### src/rtl/lamp_pkg.sv
// Shared types and defaults for the multi-channel lamp controller.
//   auto_state_t  : auto-light (CDS) state machine states
//   blink_state_t : turn/hazard blinker states
//   DEF_LVL_*     : default PWM duty levels for tail, reverse and brake
package lamp_pkg;

    typedef enum logic [1:0] {
        AUTO_BRIGHT      = 2'd0,
        AUTO_DARK_PEND   = 2'd1,
        AUTO_DARK        = 2'd2,
        AUTO_BRIGHT_PEND = 2'd3
    } auto_state_t;

    typedef enum logic [1:0] {
        BLINK_IDLE = 2'd0,
        BLINK_ON   = 2'd1,
        BLINK_OFF  = 2'd2
    } blink_state_t;

    localparam int unsigned DEF_LVL_TAIL  = 77;
    localparam int unsigned DEF_LVL_REV   = 179;
    localparam int unsigned DEF_LVL_BRAKE = 255;

    // The driver-visible "dark" flag covers both settled dark and the
    // pending return to bright.
    function automatic logic is_dark_state(input auto_state_t s);
        return (s == AUTO_DARK) || (s == AUTO_BRIGHT_PEND);
    endfunction

endpackage

### src/rtl/lamp_fader.sv
// One tail-lamp channel: picks a target level, ramps the level register
// toward it on fade ticks (brake snaps up instantly) and drives a PWM bit.
// Ports:
//   clk, rst    : clock, async active-high reset
//   rev_sel     : this channel is a reverse lamp and gear R is engaged
//   is_brake    : brake pressed
//   head_on     : headlights (and thus tail lamps) on
//   pwm_cnt     : shared free-running PWM counter
//   fade_tick   : one-cycle pulse every FADE_DIV clk
//   pwm         : registered PWM drive for this channel
module lamp_fader
    import lamp_pkg::*;
#(
    parameter int unsigned PWM_BITS  = 8,
    parameter int unsigned LVL_TAIL  = DEF_LVL_TAIL,
    parameter int unsigned LVL_REV   = DEF_LVL_REV,
    parameter int unsigned LVL_BRAKE = DEF_LVL_BRAKE,
    parameter int unsigned FADE_STEP = 8
) (
    input  logic                clk,
    input  logic                rst,
    input  logic                rev_sel,
    input  logic                is_brake,
    input  logic                head_on,
    input  logic [PWM_BITS-1:0] pwm_cnt,
    input  logic                fade_tick,
    output logic                pwm
);

    localparam logic [PWM_BITS-1:0] TAIL_V  = PWM_BITS'(LVL_TAIL);
    localparam logic [PWM_BITS-1:0] REV_V   = PWM_BITS'(LVL_REV);
    localparam logic [PWM_BITS-1:0] BRAKE_V = PWM_BITS'(LVL_BRAKE);
    localparam logic [PWM_BITS-1:0] STEP_V  = PWM_BITS'(FADE_STEP);

    logic [PWM_BITS-1:0] target;
    logic [PWM_BITS-1:0] level;
    logic [PWM_BITS-1:0] level_nxt;

    // Target select: reverse beats brake beats tail.
    always_comb begin
        target = '0;
        if (rev_sel) begin
            target = REV_V;
        end else if (is_brake) begin
            target = BRAKE_V;
        end else if (head_on) begin
            target = TAIL_V;
        end
    end

    // Ramp toward target, clamping the final step; brake rises without fading.
    always_comb begin
        level_nxt = level;
        if ((target == BRAKE_V) && (level < target)) begin
            level_nxt = target;
        end else if (fade_tick) begin
            if (level < target) begin
                level_nxt = ((target - level) <= STEP_V) ? target : level + STEP_V;
            end else if (level > target) begin
                level_nxt = ((level - target) <= STEP_V) ? target : level - STEP_V;
            end
        end
    end

    always_ff @(posedge clk or posedge rst) begin
        if (rst) begin
            level <= '0;
            pwm   <= 1'b0;
        end else begin
            level <= level_nxt;
            pwm   <= (pwm_cnt < level) | (&level);
        end
    end

endmodule

### src/rtl/lamp_ctrl_multi.sv
// Multi-channel lamp controller: debounced auto-light, headlights,
// N_TAIL faded tail/brake/reverse PWM channels and turn/hazard blinker.
// Ports:
//   clk, rst                 : clock, async active-high reset
//   sw_headlight, sw_high_beam : driver switches
//   cds_val                  : light sensor reading (lower = darker)
//   is_brake, is_reverse     : vehicle state
//   turn_left, turn_right, hazard : indicator requests
//   head_low, head_high      : headlight drives (registered)
//   tail_pwm                 : per-channel tail PWM (registered)
//   turn_l_out, turn_r_out   : indicator lamps (registered)
//   is_dark                  : auto-light state (registered)
module lamp_ctrl_multi
    import lamp_pkg::*;
#(
    parameter int unsigned        N_TAIL     = 4,
    parameter logic [N_TAIL-1:0]  REV_MASK   = N_TAIL'(4'b0110),
    parameter int unsigned        PWM_BITS   = 8,
    parameter int unsigned        LVL_TAIL   = DEF_LVL_TAIL,
    parameter int unsigned        LVL_REV    = DEF_LVL_REV,
    parameter int unsigned        LVL_BRAKE  = DEF_LVL_BRAKE,
    parameter int unsigned        FADE_DIV   = 1024,
    parameter int unsigned        FADE_STEP  = 8,
    parameter int unsigned        DARK_ON    = 240,
    parameter int unsigned        DARK_OFF   = 250,
    parameter int unsigned        DWELL      = 4096,
    parameter int unsigned        BLINK_HALF = 25000000
) (
    input  logic              clk,
    input  logic              rst,
    input  logic              sw_headlight,
    input  logic              sw_high_beam,
    input  logic [7:0]        cds_val,
    input  logic              is_brake,
    input  logic              is_reverse,
    input  logic              turn_left,
    input  logic              turn_right,
    input  logic              hazard,
    output logic              head_low,
    output logic              head_high,
    output logic [N_TAIL-1:0] tail_pwm,
    output logic              turn_l_out,
    output logic              turn_r_out,
    output logic              is_dark
);

    localparam int unsigned DWELL_W = (DWELL > 2) ? $clog2(DWELL) : 1;
    localparam int unsigned FDIV_W  = (FADE_DIV > 2) ? $clog2(FADE_DIV) : 1;
    localparam int unsigned BLINK_W = (BLINK_HALF > 2) ? $clog2(BLINK_HALF) : 1;

    localparam logic [7:0]         DARK_ON_V  = 8'(DARK_ON);
    localparam logic [7:0]         DARK_OFF_V = 8'(DARK_OFF);
    localparam logic [DWELL_W-1:0] DWELL_LAST = DWELL_W'(DWELL - 1);
    localparam logic [FDIV_W-1:0]  FDIV_LAST  = FDIV_W'(FADE_DIV - 1);
    localparam logic [BLINK_W-1:0] BLINK_LAST = BLINK_W'(BLINK_HALF - 1);

    auto_state_t         auto_q, auto_nxt;
    logic [DWELL_W-1:0]  dwell_q, dwell_nxt;
    logic                head_on;

    blink_state_t        blink_q, blink_nxt;
    logic [BLINK_W-1:0]  bcnt_q, bcnt_nxt;
    logic                blink_req;
    logic                lit_l, lit_r;

    logic [PWM_BITS-1:0] pwm_cnt;
    logic [FDIV_W-1:0]   fdiv_q;
    logic                fade_tick;

    // Auto-light next state; the dwell counter is pre-incremented so that
    // DWELL consecutive samples (including the one that left the settled
    // state) are needed to flip is_dark.
    always_comb begin
        auto_nxt  = auto_q;
        dwell_nxt = dwell_q;
        case (auto_q)
            AUTO_BRIGHT: begin
                if (cds_val < DARK_ON_V) begin
                    auto_nxt  = AUTO_DARK_PEND;
                    dwell_nxt = '0;
                end
            end
            AUTO_DARK_PEND: begin
                if (cds_val >= DARK_ON_V) begin
                    auto_nxt = AUTO_BRIGHT;
                end else begin
                    dwell_nxt = dwell_q + DWELL_W'(1);
                    if (dwell_nxt == DWELL_LAST) begin
                        auto_nxt = AUTO_DARK;
                    end
                end
            end
            AUTO_DARK: begin
                if (cds_val > DARK_OFF_V) begin
                    auto_nxt  = AUTO_BRIGHT_PEND;
                    dwell_nxt = '0;
                end
            end
            AUTO_BRIGHT_PEND: begin
                if (cds_val <= DARK_OFF_V) begin
                    auto_nxt = AUTO_DARK;
                end else begin
                    dwell_nxt = dwell_q + DWELL_W'(1);
                    if (dwell_nxt == DWELL_LAST) begin
                        auto_nxt = AUTO_BRIGHT;
                    end
                end
            end
            default: auto_nxt = AUTO_BRIGHT;
        endcase
    end

    // Headlights follow the auto-light decision in the same cycle it lands.
    assign head_on = sw_headlight | is_dark_state(auto_nxt);

    always_ff @(posedge clk or posedge rst) begin
        if (rst) begin
            auto_q    <= AUTO_BRIGHT;
            dwell_q   <= '0;
            is_dark   <= 1'b0;
            head_low  <= 1'b0;
            head_high <= 1'b0;
        end else begin
            auto_q    <= auto_nxt;
            dwell_q   <= dwell_nxt;
            is_dark   <= is_dark_state(auto_nxt);
            head_low  <= head_on;
            head_high <= head_on & sw_high_beam;
        end
    end

    // Blinker next state; dropping every request returns to IDLE at once.
    assign blink_req = turn_left | turn_right | hazard;
    assign lit_l     = hazard | turn_left;
    assign lit_r     = hazard | turn_right;

    always_comb begin
        blink_nxt = blink_q;
        bcnt_nxt  = bcnt_q;
        if (!blink_req) begin
            blink_nxt = BLINK_IDLE;
            bcnt_nxt  = '0;
        end else begin
            case (blink_q)
                BLINK_IDLE: begin
                    blink_nxt = BLINK_ON;
                    bcnt_nxt  = '0;
                end
                BLINK_ON: begin
                    if (bcnt_q == BLINK_LAST) begin
                        blink_nxt = BLINK_OFF;
                        bcnt_nxt  = '0;
                    end else begin
                        bcnt_nxt = bcnt_q + BLINK_W'(1);
                    end
                end
                BLINK_OFF: begin
                    if (bcnt_q == BLINK_LAST) begin
                        blink_nxt = BLINK_ON;
                        bcnt_nxt  = '0;
                    end else begin
                        bcnt_nxt = bcnt_q + BLINK_W'(1);
                    end
                end
                default: begin
                    blink_nxt = BLINK_IDLE;
                    bcnt_nxt  = '0;
                end
            endcase
        end
    end

    always_ff @(posedge clk or posedge rst) begin
        if (rst) begin
            blink_q    <= BLINK_IDLE;
            bcnt_q     <= '0;
            turn_l_out <= 1'b0;
            turn_r_out <= 1'b0;
        end else begin
            blink_q    <= blink_nxt;
            bcnt_q     <= bcnt_nxt;
            turn_l_out <= (blink_nxt == BLINK_ON) & lit_l;
            turn_r_out <= (blink_nxt == BLINK_ON) & lit_r;
        end
    end

    // Shared PWM counter and fade-tick divider.
    always_ff @(posedge clk or posedge rst) begin
        if (rst) begin
            pwm_cnt   <= '0;
            fdiv_q    <= '0;
            fade_tick <= 1'b0;
        end else begin
            pwm_cnt <= pwm_cnt + PWM_BITS'(1);
            if (fdiv_q == FDIV_LAST) begin
                fdiv_q    <= '0;
                fade_tick <= 1'b1;
            end else begin
                fdiv_q    <= fdiv_q + FDIV_W'(1);
                fade_tick <= 1'b0;
            end
        end
    end

    for (genvar i = 0; i < int'(N_TAIL); i++) begin : g_ch
        lamp_fader #(
            .PWM_BITS  (PWM_BITS),
            .LVL_TAIL  (LVL_TAIL),
            .LVL_REV   (LVL_REV),
            .LVL_BRAKE (LVL_BRAKE),
            .FADE_STEP (FADE_STEP)
        ) u_fader (
            .clk       (clk),
            .rst       (rst),
            .rev_sel   (REV_MASK[i] & is_reverse),
            .is_brake  (is_brake),
            .head_on   (head_on),
            .pwm_cnt   (pwm_cnt),
            .fade_tick (fade_tick),
            .pwm       (tail_pwm[i])
        );
    end

endmodule

### config.mk
export PLATFORM = ihp-sg13g2
export DESIGN_NAME = lamp_ctrl_multi
export DESIGN_NICKNAME = d
export VERILOG_FILES = /design/src/rtl/lamp_pkg.sv /design/src/rtl/lamp_fader.sv /design/src/rtl/lamp_ctrl_multi.sv
export SDC_FILE = /design/constraint.sdc
export NUM_CORES = 1
export LEC_CHECK = 0
export BUFFER_PORTS_ARGS = -buffer_cell sg13g2_buf_4
export CAP_MARGIN = 20
export CORE_MARGIN = 35
export CORE_UTILIZATION = 45
export DETAILED_ROUTE_END_ITERATION = 16
export PLACE_DENSITY = 0.69
export SYNTH_ARGS = -nofsm -noshare
export SYNTH_HDL_FRONTEND = slang
export SYNTH_SLANG_ARGS = --single-unit
### constraint.sdc
create_clock -name clk -period 2.8 [get_ports clk]
set_input_delay 0.7 -clock clk [delete_from_list [all_inputs] [get_ports clk]]
set_output_delay 0.7 -clock clk [all_outputs]
set_load 0.01 [all_outputs]
==> summary.txt, run 1 <==
DIE AREA: 0.06298 mm²
max-fanout violation count: 1
Yosys warnings: 1
TritonCTS Buffers: 17
FF+latch count, synth: 98
crit path DAT: 2820 ps
status: complete, but fails checks
GPL Wtd Cong: 0.5353
CP cell instances: nand4_1 > nor4_2 > buf_1 > a21oi_2 > a21oi_2 > buf_1 > a21o_1 > o21ai_1 > mux2_1 > nand4_1 > buf_1 > and3_1 > nor3_1 > mux2_1
Max stage delay cell, worst path: nor4_2
worst-skew pair later-pin latency: 310 ps
WP buf/inv: 3
Slew @ Worst Pin: 446.2 ps
Initial Util: 45.95%
clk_skew: 12.32 ps
gr usage total: 6.833%
RSZ-0062 raised after global routing: false
post-place setup slack: 36.38 ps
Max Clk Rate: 0.3806 GHz
Hold Crit Class: reg -> reg
ant diodes: 0
first drt pass iteration count: 5
fillcell total: 1911
final setup violation count: 0
share of cells above drive strength 1: 5.995%
H-tree depth: 4
setup TNS: 0 ps
area of the core: 0.03206 mm²
P per Cell Area: 356.6 mW/mm²
Final Cycle Share: 93.83%
Max-Cap Viols: 0
min cycle time layout: 2627 ps
top-area cell type share of the netlist area: 32.59%
CTS tree: done
CP Launch Type: flip-flop
Root Driver: buf_8
num ports: 26
sequential cell area: 0.004801 mm²
CTS max path bufs: 2
final wirelength: 32370 µm
maximum VDD drop: 6.430 mV
vias: 8619
Area contributors post-synth: dfrbpq_1 (33%), o21ai_1 (7.6%), nor2_1 (6.7%), a21oi_1 (5.8%), nand2_1 (5.3%)
largest net degree at the start of global routing: 17
detailed-route wire length per cell: 25.87 µm
Setup WS post-layout: 172.7 ps
cell family with most CP delay: simple AND/OR/NAND/NOR gates
first-pass GRT wire length: 52330 µm
syn nets: 1169
worst-case headroom to the max-slew limit: 82.20%
most frequent CP cell: buf_1
DRC: 0
syn_area_per_cell: 12.79 µm²
failing checks: fanout limit
initial DRC count: 484
Final Max Slew Viols: 0
Power Total: 5.779 mW
DP HPWL: 24900 µm
crit-path max cell delay: 300 ps
vias in the first global route: 8491
IO Port Bufs: 25
clock sinks: 98
Seq/Total Area, Yosys: 32.59%
area of the multi-input gates: 0.008684 mm²
Leak Pwr: 1064 nW
postcts setup bufs: 0
hold_buf cts: 0
Routed Antenna Nets: 0
critical path fanouts, max: 8
drt via density: 6.890
PostCTS Resize Cnt: 0
synthesized cell area: 0.01473 mm²
Clock transition at path regs: 30 ps
ys flop type: dfrbpq_1
area leader, netlist: dfrbpq_1
DIE HEIGHT: 251.0 µm
antenna violations before repair: 0
row count: 47
remaining global-route overflow: 0
Fin. Hold Viols: 0
distinct cell type count after synthesis: 36
Die X: 251.0 µm
nets: 1256
Metal4 WL: 2201 µm
Taps Inserted: 0
WL Metal2: 15630 µm
routed wl Metal3: 14320 µm
area grow syn2layout: 9.974%
Critical Path RT: 2990 ps
Crit Path Class: reg -> reg
cells after synthesis: 1152
Crit. End Element: flip-flop
==> placed cells by master, fill, tap and decap left out <==
| cell | n |
|---|---|
| and2_1 | 23 |
| nor2_2 | 1 |
| buf_1 | 139 |
| nor2_1 | 136 |
| nand4_1 | 31 |
| or4_1 | 6 |
| dfrbpq_1 | 98 |
| and4_1 | 8 |
| nand2_2 | 2 |
| a21oi_1 | 94 |
| o21ai_1 | 124 |
| mux2_1 | 17 |
| nand2_1 | 108 |
| xor2_1 | 15 |
| nor2b_1 | 14 |
| nand3_1 | 54 |
| and3_1 | 8 |
| or2_1 | 14 |
| a221oi_1 | 28 |
| buf_2 | 16 |
| nor3_1 | 33 |
| a21oi_2 | 4 |
| nand3b_1 | 3 |
| buf_4 | 27 |
| xnor2_1 | 51 |
| or3_1 | 4 |
| a22oi_1 | 37 |
| nor4_2 | 3 |
| nand2b_2 | 1 |
| nor3_2 | 1 |
| buf_16 | 16 |
| inv_1 | 68 |
| nand2b_1 | 22 |
| nor4_1 | 17 |
| a21o_1 | 24 |
| inv_2 | 1 |
| buf_8 | 3 |
==> through the flow <==
step                area, µm²  hold slack [ps]  util [%]  std cells
CTS                     16200            282.4     50.54       1251
global route            16200            293.8     50.54       1251
detailed placement      15380            274.4     47.96       1220
global placement        15380            269.7     47.96       1220
finish                  16200            275.2     50.54       1251
floorplan               14730            258.9         -       1152
==> final timing paths <==
kind / start / end / slack [ps] / cells past startpoint
max: dwell_q[6] / g_ch[1].u_fader.level[1] / 170 / 14
min: fdiv_q[9] / fdiv_q[9] / 280 / 1
max reg2reg: dwell_q[6] / g_ch[1].u_fader.level[1] / 170 / 14
min reg2reg: fdiv_q[9] / fdiv_q[9] / 280 / 1
max in group asynchronous: rst / bcnt_q[22] / 1420 / 4
min in group asynchronous: rst / g_ch[1].u_fader.level[2] / 1000 / 3
==> power breakdown <==
group | internal (mW) | switching (mW)
Sequential | 2.11 | 0.177
Clock | 0.871 | 0.452
Combinational | 0.839 | 1.33
==> routing by layer <==
metal,global-route usage [%],vias to the layer above,part of all wire [%]
Metal1,-,4244,-
Metal3,11.09,369,44
Metal2,16.42,3978,48
Metal4,0.3302,28,6.8
Metal5,0.04417,-,0.66
==> state kept, by name, summed over array words and instances, names as in the netlist <==
| signal | flops |
|---|---|
| blink_q | 2 |
| fade_tick | 1 |
| auto_q | 2 |
| g_ch.u_fader.pwm | 4 |
| bcnt_q | 25 |
| pwm_cnt | 8 |
| turn_l_out | 1 |
| head_high | 1 |
| dwell_q | 12 |
| turn_r_out | 1 |
| head_low | 1 |
| fdiv_q | 10 |
| g_ch.u_fader.level | 30 |
==> cells in the mapped netlist (8+ instances only) <==
| master | number |
|---|---|
| nor2_1 | 136 |
| o21ai_1 | 124 |
| nand2_1 | 108 |
| dfrbpq_1 | 98 |
| buf_1 | 96 |
| a21oi_1 | 94 |
| inv_1 | 54 |
| nand3_1 | 54 |
| xnor2_1 | 51 |
| a22oi_1 | 37 |
| nor3_1 | 33 |
| nand4_1 | 31 |
| a221oi_1 | 28 |
| a21o_1 | 24 |
| and2_1 | 23 |
| nand2b_1 | 22 |
| mux2_1 | 17 |
| nor4_1 | 17 |
| xor2_1 | 15 |
| nor2b_1 | 14 |
| or2_1 | 14 |
| buf_2 | 12 |
| and3_1 | 8 |
| and4_1 | 8 |
==> cells by family (layout without fill, tap and decap cells) <==
| kind of cell | Yosys count | in the layout | share of synthesized area [%] |
|---|---|---|---|
| AO/OA/AOI/OAI | 311 | 311 | 21.37 |
| flip-flops | 98 | 98 | 32.59 |
| AND/OR/NAND/NOR | 489 | 489 | 28.96 |
| buffers and inverters | 171 | 270 | 8.485 |
| multiplexers | 17 | 17 | 2.094 |
| XOR/XNOR | 66 | 66 | 6.502 |
==> area by class of cell <==
type                    count  share of cell area [%]
multi-input cells         883                   53.59
flip-flops and latches     98                   29.63
repair buffers            184                   9.831
clock buffers              17                   4.624
inverters                  55                   1.859
clock inverters            14                  0.4703
Power figures use the tool's default switching activity.
==> run 2: changes to the inputs <==
--- a/config.mk
+++ b/config.mk
@@ -8,9 +8,9 @@
 export BUFFER_PORTS_ARGS = -buffer_cell sg13g2_buf_4
 export CAP_MARGIN = 20
 export CORE_MARGIN = 35
-export CORE_UTILIZATION = 45
+export CORE_UTILIZATION = 55
 export DETAILED_ROUTE_END_ITERATION = 16
-export PLACE_DENSITY = 0.69
+export PLACE_DENSITY = 0.81
 export SYNTH_ARGS = -nofsm -noshare
 export SYNTH_HDL_FRONTEND = slang
 export SYNTH_SLANG_ARGS = --single-unit
==> summary.txt, run 2 (same netlist as run 1, synthesis figures left out) <==
status: complete, but fails checks
failing checks: fanout limit
critical path fanouts, max: 8
GPL Wtd Cong: 0.5368
remaining global-route overflow: 0
maximum VDD drop: 7.016 mV
area of the multi-input gates: 0.008684 mm²
DRC: 0
ant diodes: 0
area of the core: 0.02591 mm²
worst-skew pair later-pin latency: 300 ps
postcts setup bufs: 0
Leak Pwr: 700.9 nW
clock sinks: 98
CP cell instances: nand4_1 > nor4_2 > a21o_1 > buf_1 > buf_1 > buf_1 > nand3_1 > a221oi_1 > a21oi_1 > o21ai_1 > buf_1 > a21oi_1 > o21ai_1 > and4_1 > a21oi_1
Final Max Slew Viols: 0
biggest registers after layout: g_ch.u_fader.level (30), bcnt_q (25), dwell_q (12)
vias in the first global route: 8171
crit path DAT: 2760 ps
Crit Path Class: reg -> reg
gr usage total: 7.491%
clk_skew: 6.325 ps
CP Launch Type: flip-flop
antenna violations before repair: 0
Root Driver: buf_8
setup TNS: 0 ps
Max Clk Rate: 0.3867 GHz
share of cells above drive strength 1: 5.632%
final core area utilization: 62.21%
Power Total: 5.743 mW
PostCTS Resize Cnt: 0
worst-case headroom to the max-slew limit: 82.67%
Crit. End Element: flip-flop
DIE HEIGHT: 233.7 µm
hold_buf cts: 0
detailed-route wire length per cell: 25.41 µm
min cycle time layout: 2586 ps
Clock transition at path regs: 30 ps
crit-path max cell delay: 270 ps
hold slack final: 279.0 ps
first drt pass iteration count: 5
sequential cell area: 0.004801 mm²
most frequent CP cell: buf_1
Max-Cap Viols: 0
max-fanout violation count: 1
cell area after layout: 0.01612 mm²
area grow syn2layout: 9.383%
initial DRC count: 771
H-tree depth: 4
DIE AREA: 0.05460 mm²
DP HPWL: 24000 µm
Max stage delay cell, worst path: nor4_2
Initial Util: 56.87%
Critical Path RT: 2970 ps
most frequent cells in the layout: nor2_1 (136), buf_1 (136), o21ai_1 (124)
final setup violation count: 0
Taps Inserted: 0
IO Port Bufs: 25
Slew @ Worst Pin: 434.6 ps
CTS max path bufs: 2
vias: 8637
TritonCTS Buffers: 17
Hold Crit Class: reg -> reg
num ports: 26
Routed Antenna Nets: 0
nets: 1248
Top reg by flops: g_ch.u_fader.level
Area after DPL: 0.01529 mm²
fillcell total: 1361
Fin. Hold Viols: 0
first-pass GRT wire length: 50640 µm
drt via density: 6.949
P per Cell Area: 356.3 mW/mm²
largest net degree at the start of global routing: 17
Die X: 233.7 µm
max reg flops: 30
row count: 42
RSZ-0062 raised after global routing: false
CTS tree: done
final wirelength: 31590 µm
Final Cycle Share: 92.35%
==> run 2: routing by layer <==
metal | track usage (%) | wire length [µm] | vias to the layer above | part of all wire, %
Metal1 | - | - | 4237 | -
Metal2 | 18.47 | 15060 | 3925 | 48
Metal3 | 11.81 | 13920 | 459 | 44
Metal4 | 0.3517 | 2509 | 16 | 7.9
Metal5 | 0.03152 | 104 | - | 0.33
==> run 2: worst paths after layout <==
kind / start / end / slack (ps) / cells past startpoint
min in group asynchronous: rst / bcnt_q[3] / 710 / 2
max reg2reg: dwell_q[4] / g_ch[0].u_fader.level[6] / 210 / 15
max in group asynchronous: rst / dwell_q[3] / 1460 / 5
min reg2reg: fdiv_q[6] / fdiv_q[6] / 280 / 1
min: fdiv_q[6] / fdiv_q[6] / 280 / 1
max: dwell_q[4] / g_ch[0].u_fader.level[6] / 210 / 15
==> run 2: worst max-delay path, delay by kind of cell (launching register included) <==
kind            cells  cell delay, ps
compound gates      7             800
buf+inv             4             600
flops               1             210
simple gates        4             840
==> run 2: layout make-up <==
type | instances | share of cell area [%]
multi-input combinational | 883 | 53.88
timing repair buffer | 176 | 9.344
clock buffer | 17 | 4.649
clock inverter | 14 | 0.4728
inverter | 55 | 1.869
sequential | 98 | 29.79
==> run 2: where the power goes <==
group	switching, mW	internal (mW)
combinational	1.33	0.830
clock	0.445	0.870
sequential	0.163	2.11
==> run 2: metrics by stage <==
step	std cells	setup WS, ps
global route	1243	10.47
CTS	1243	255.2
finish	1243	214.3
global placement	1212	71.61
floorplan	1152	203.8
detailed placement	1212	-19.06
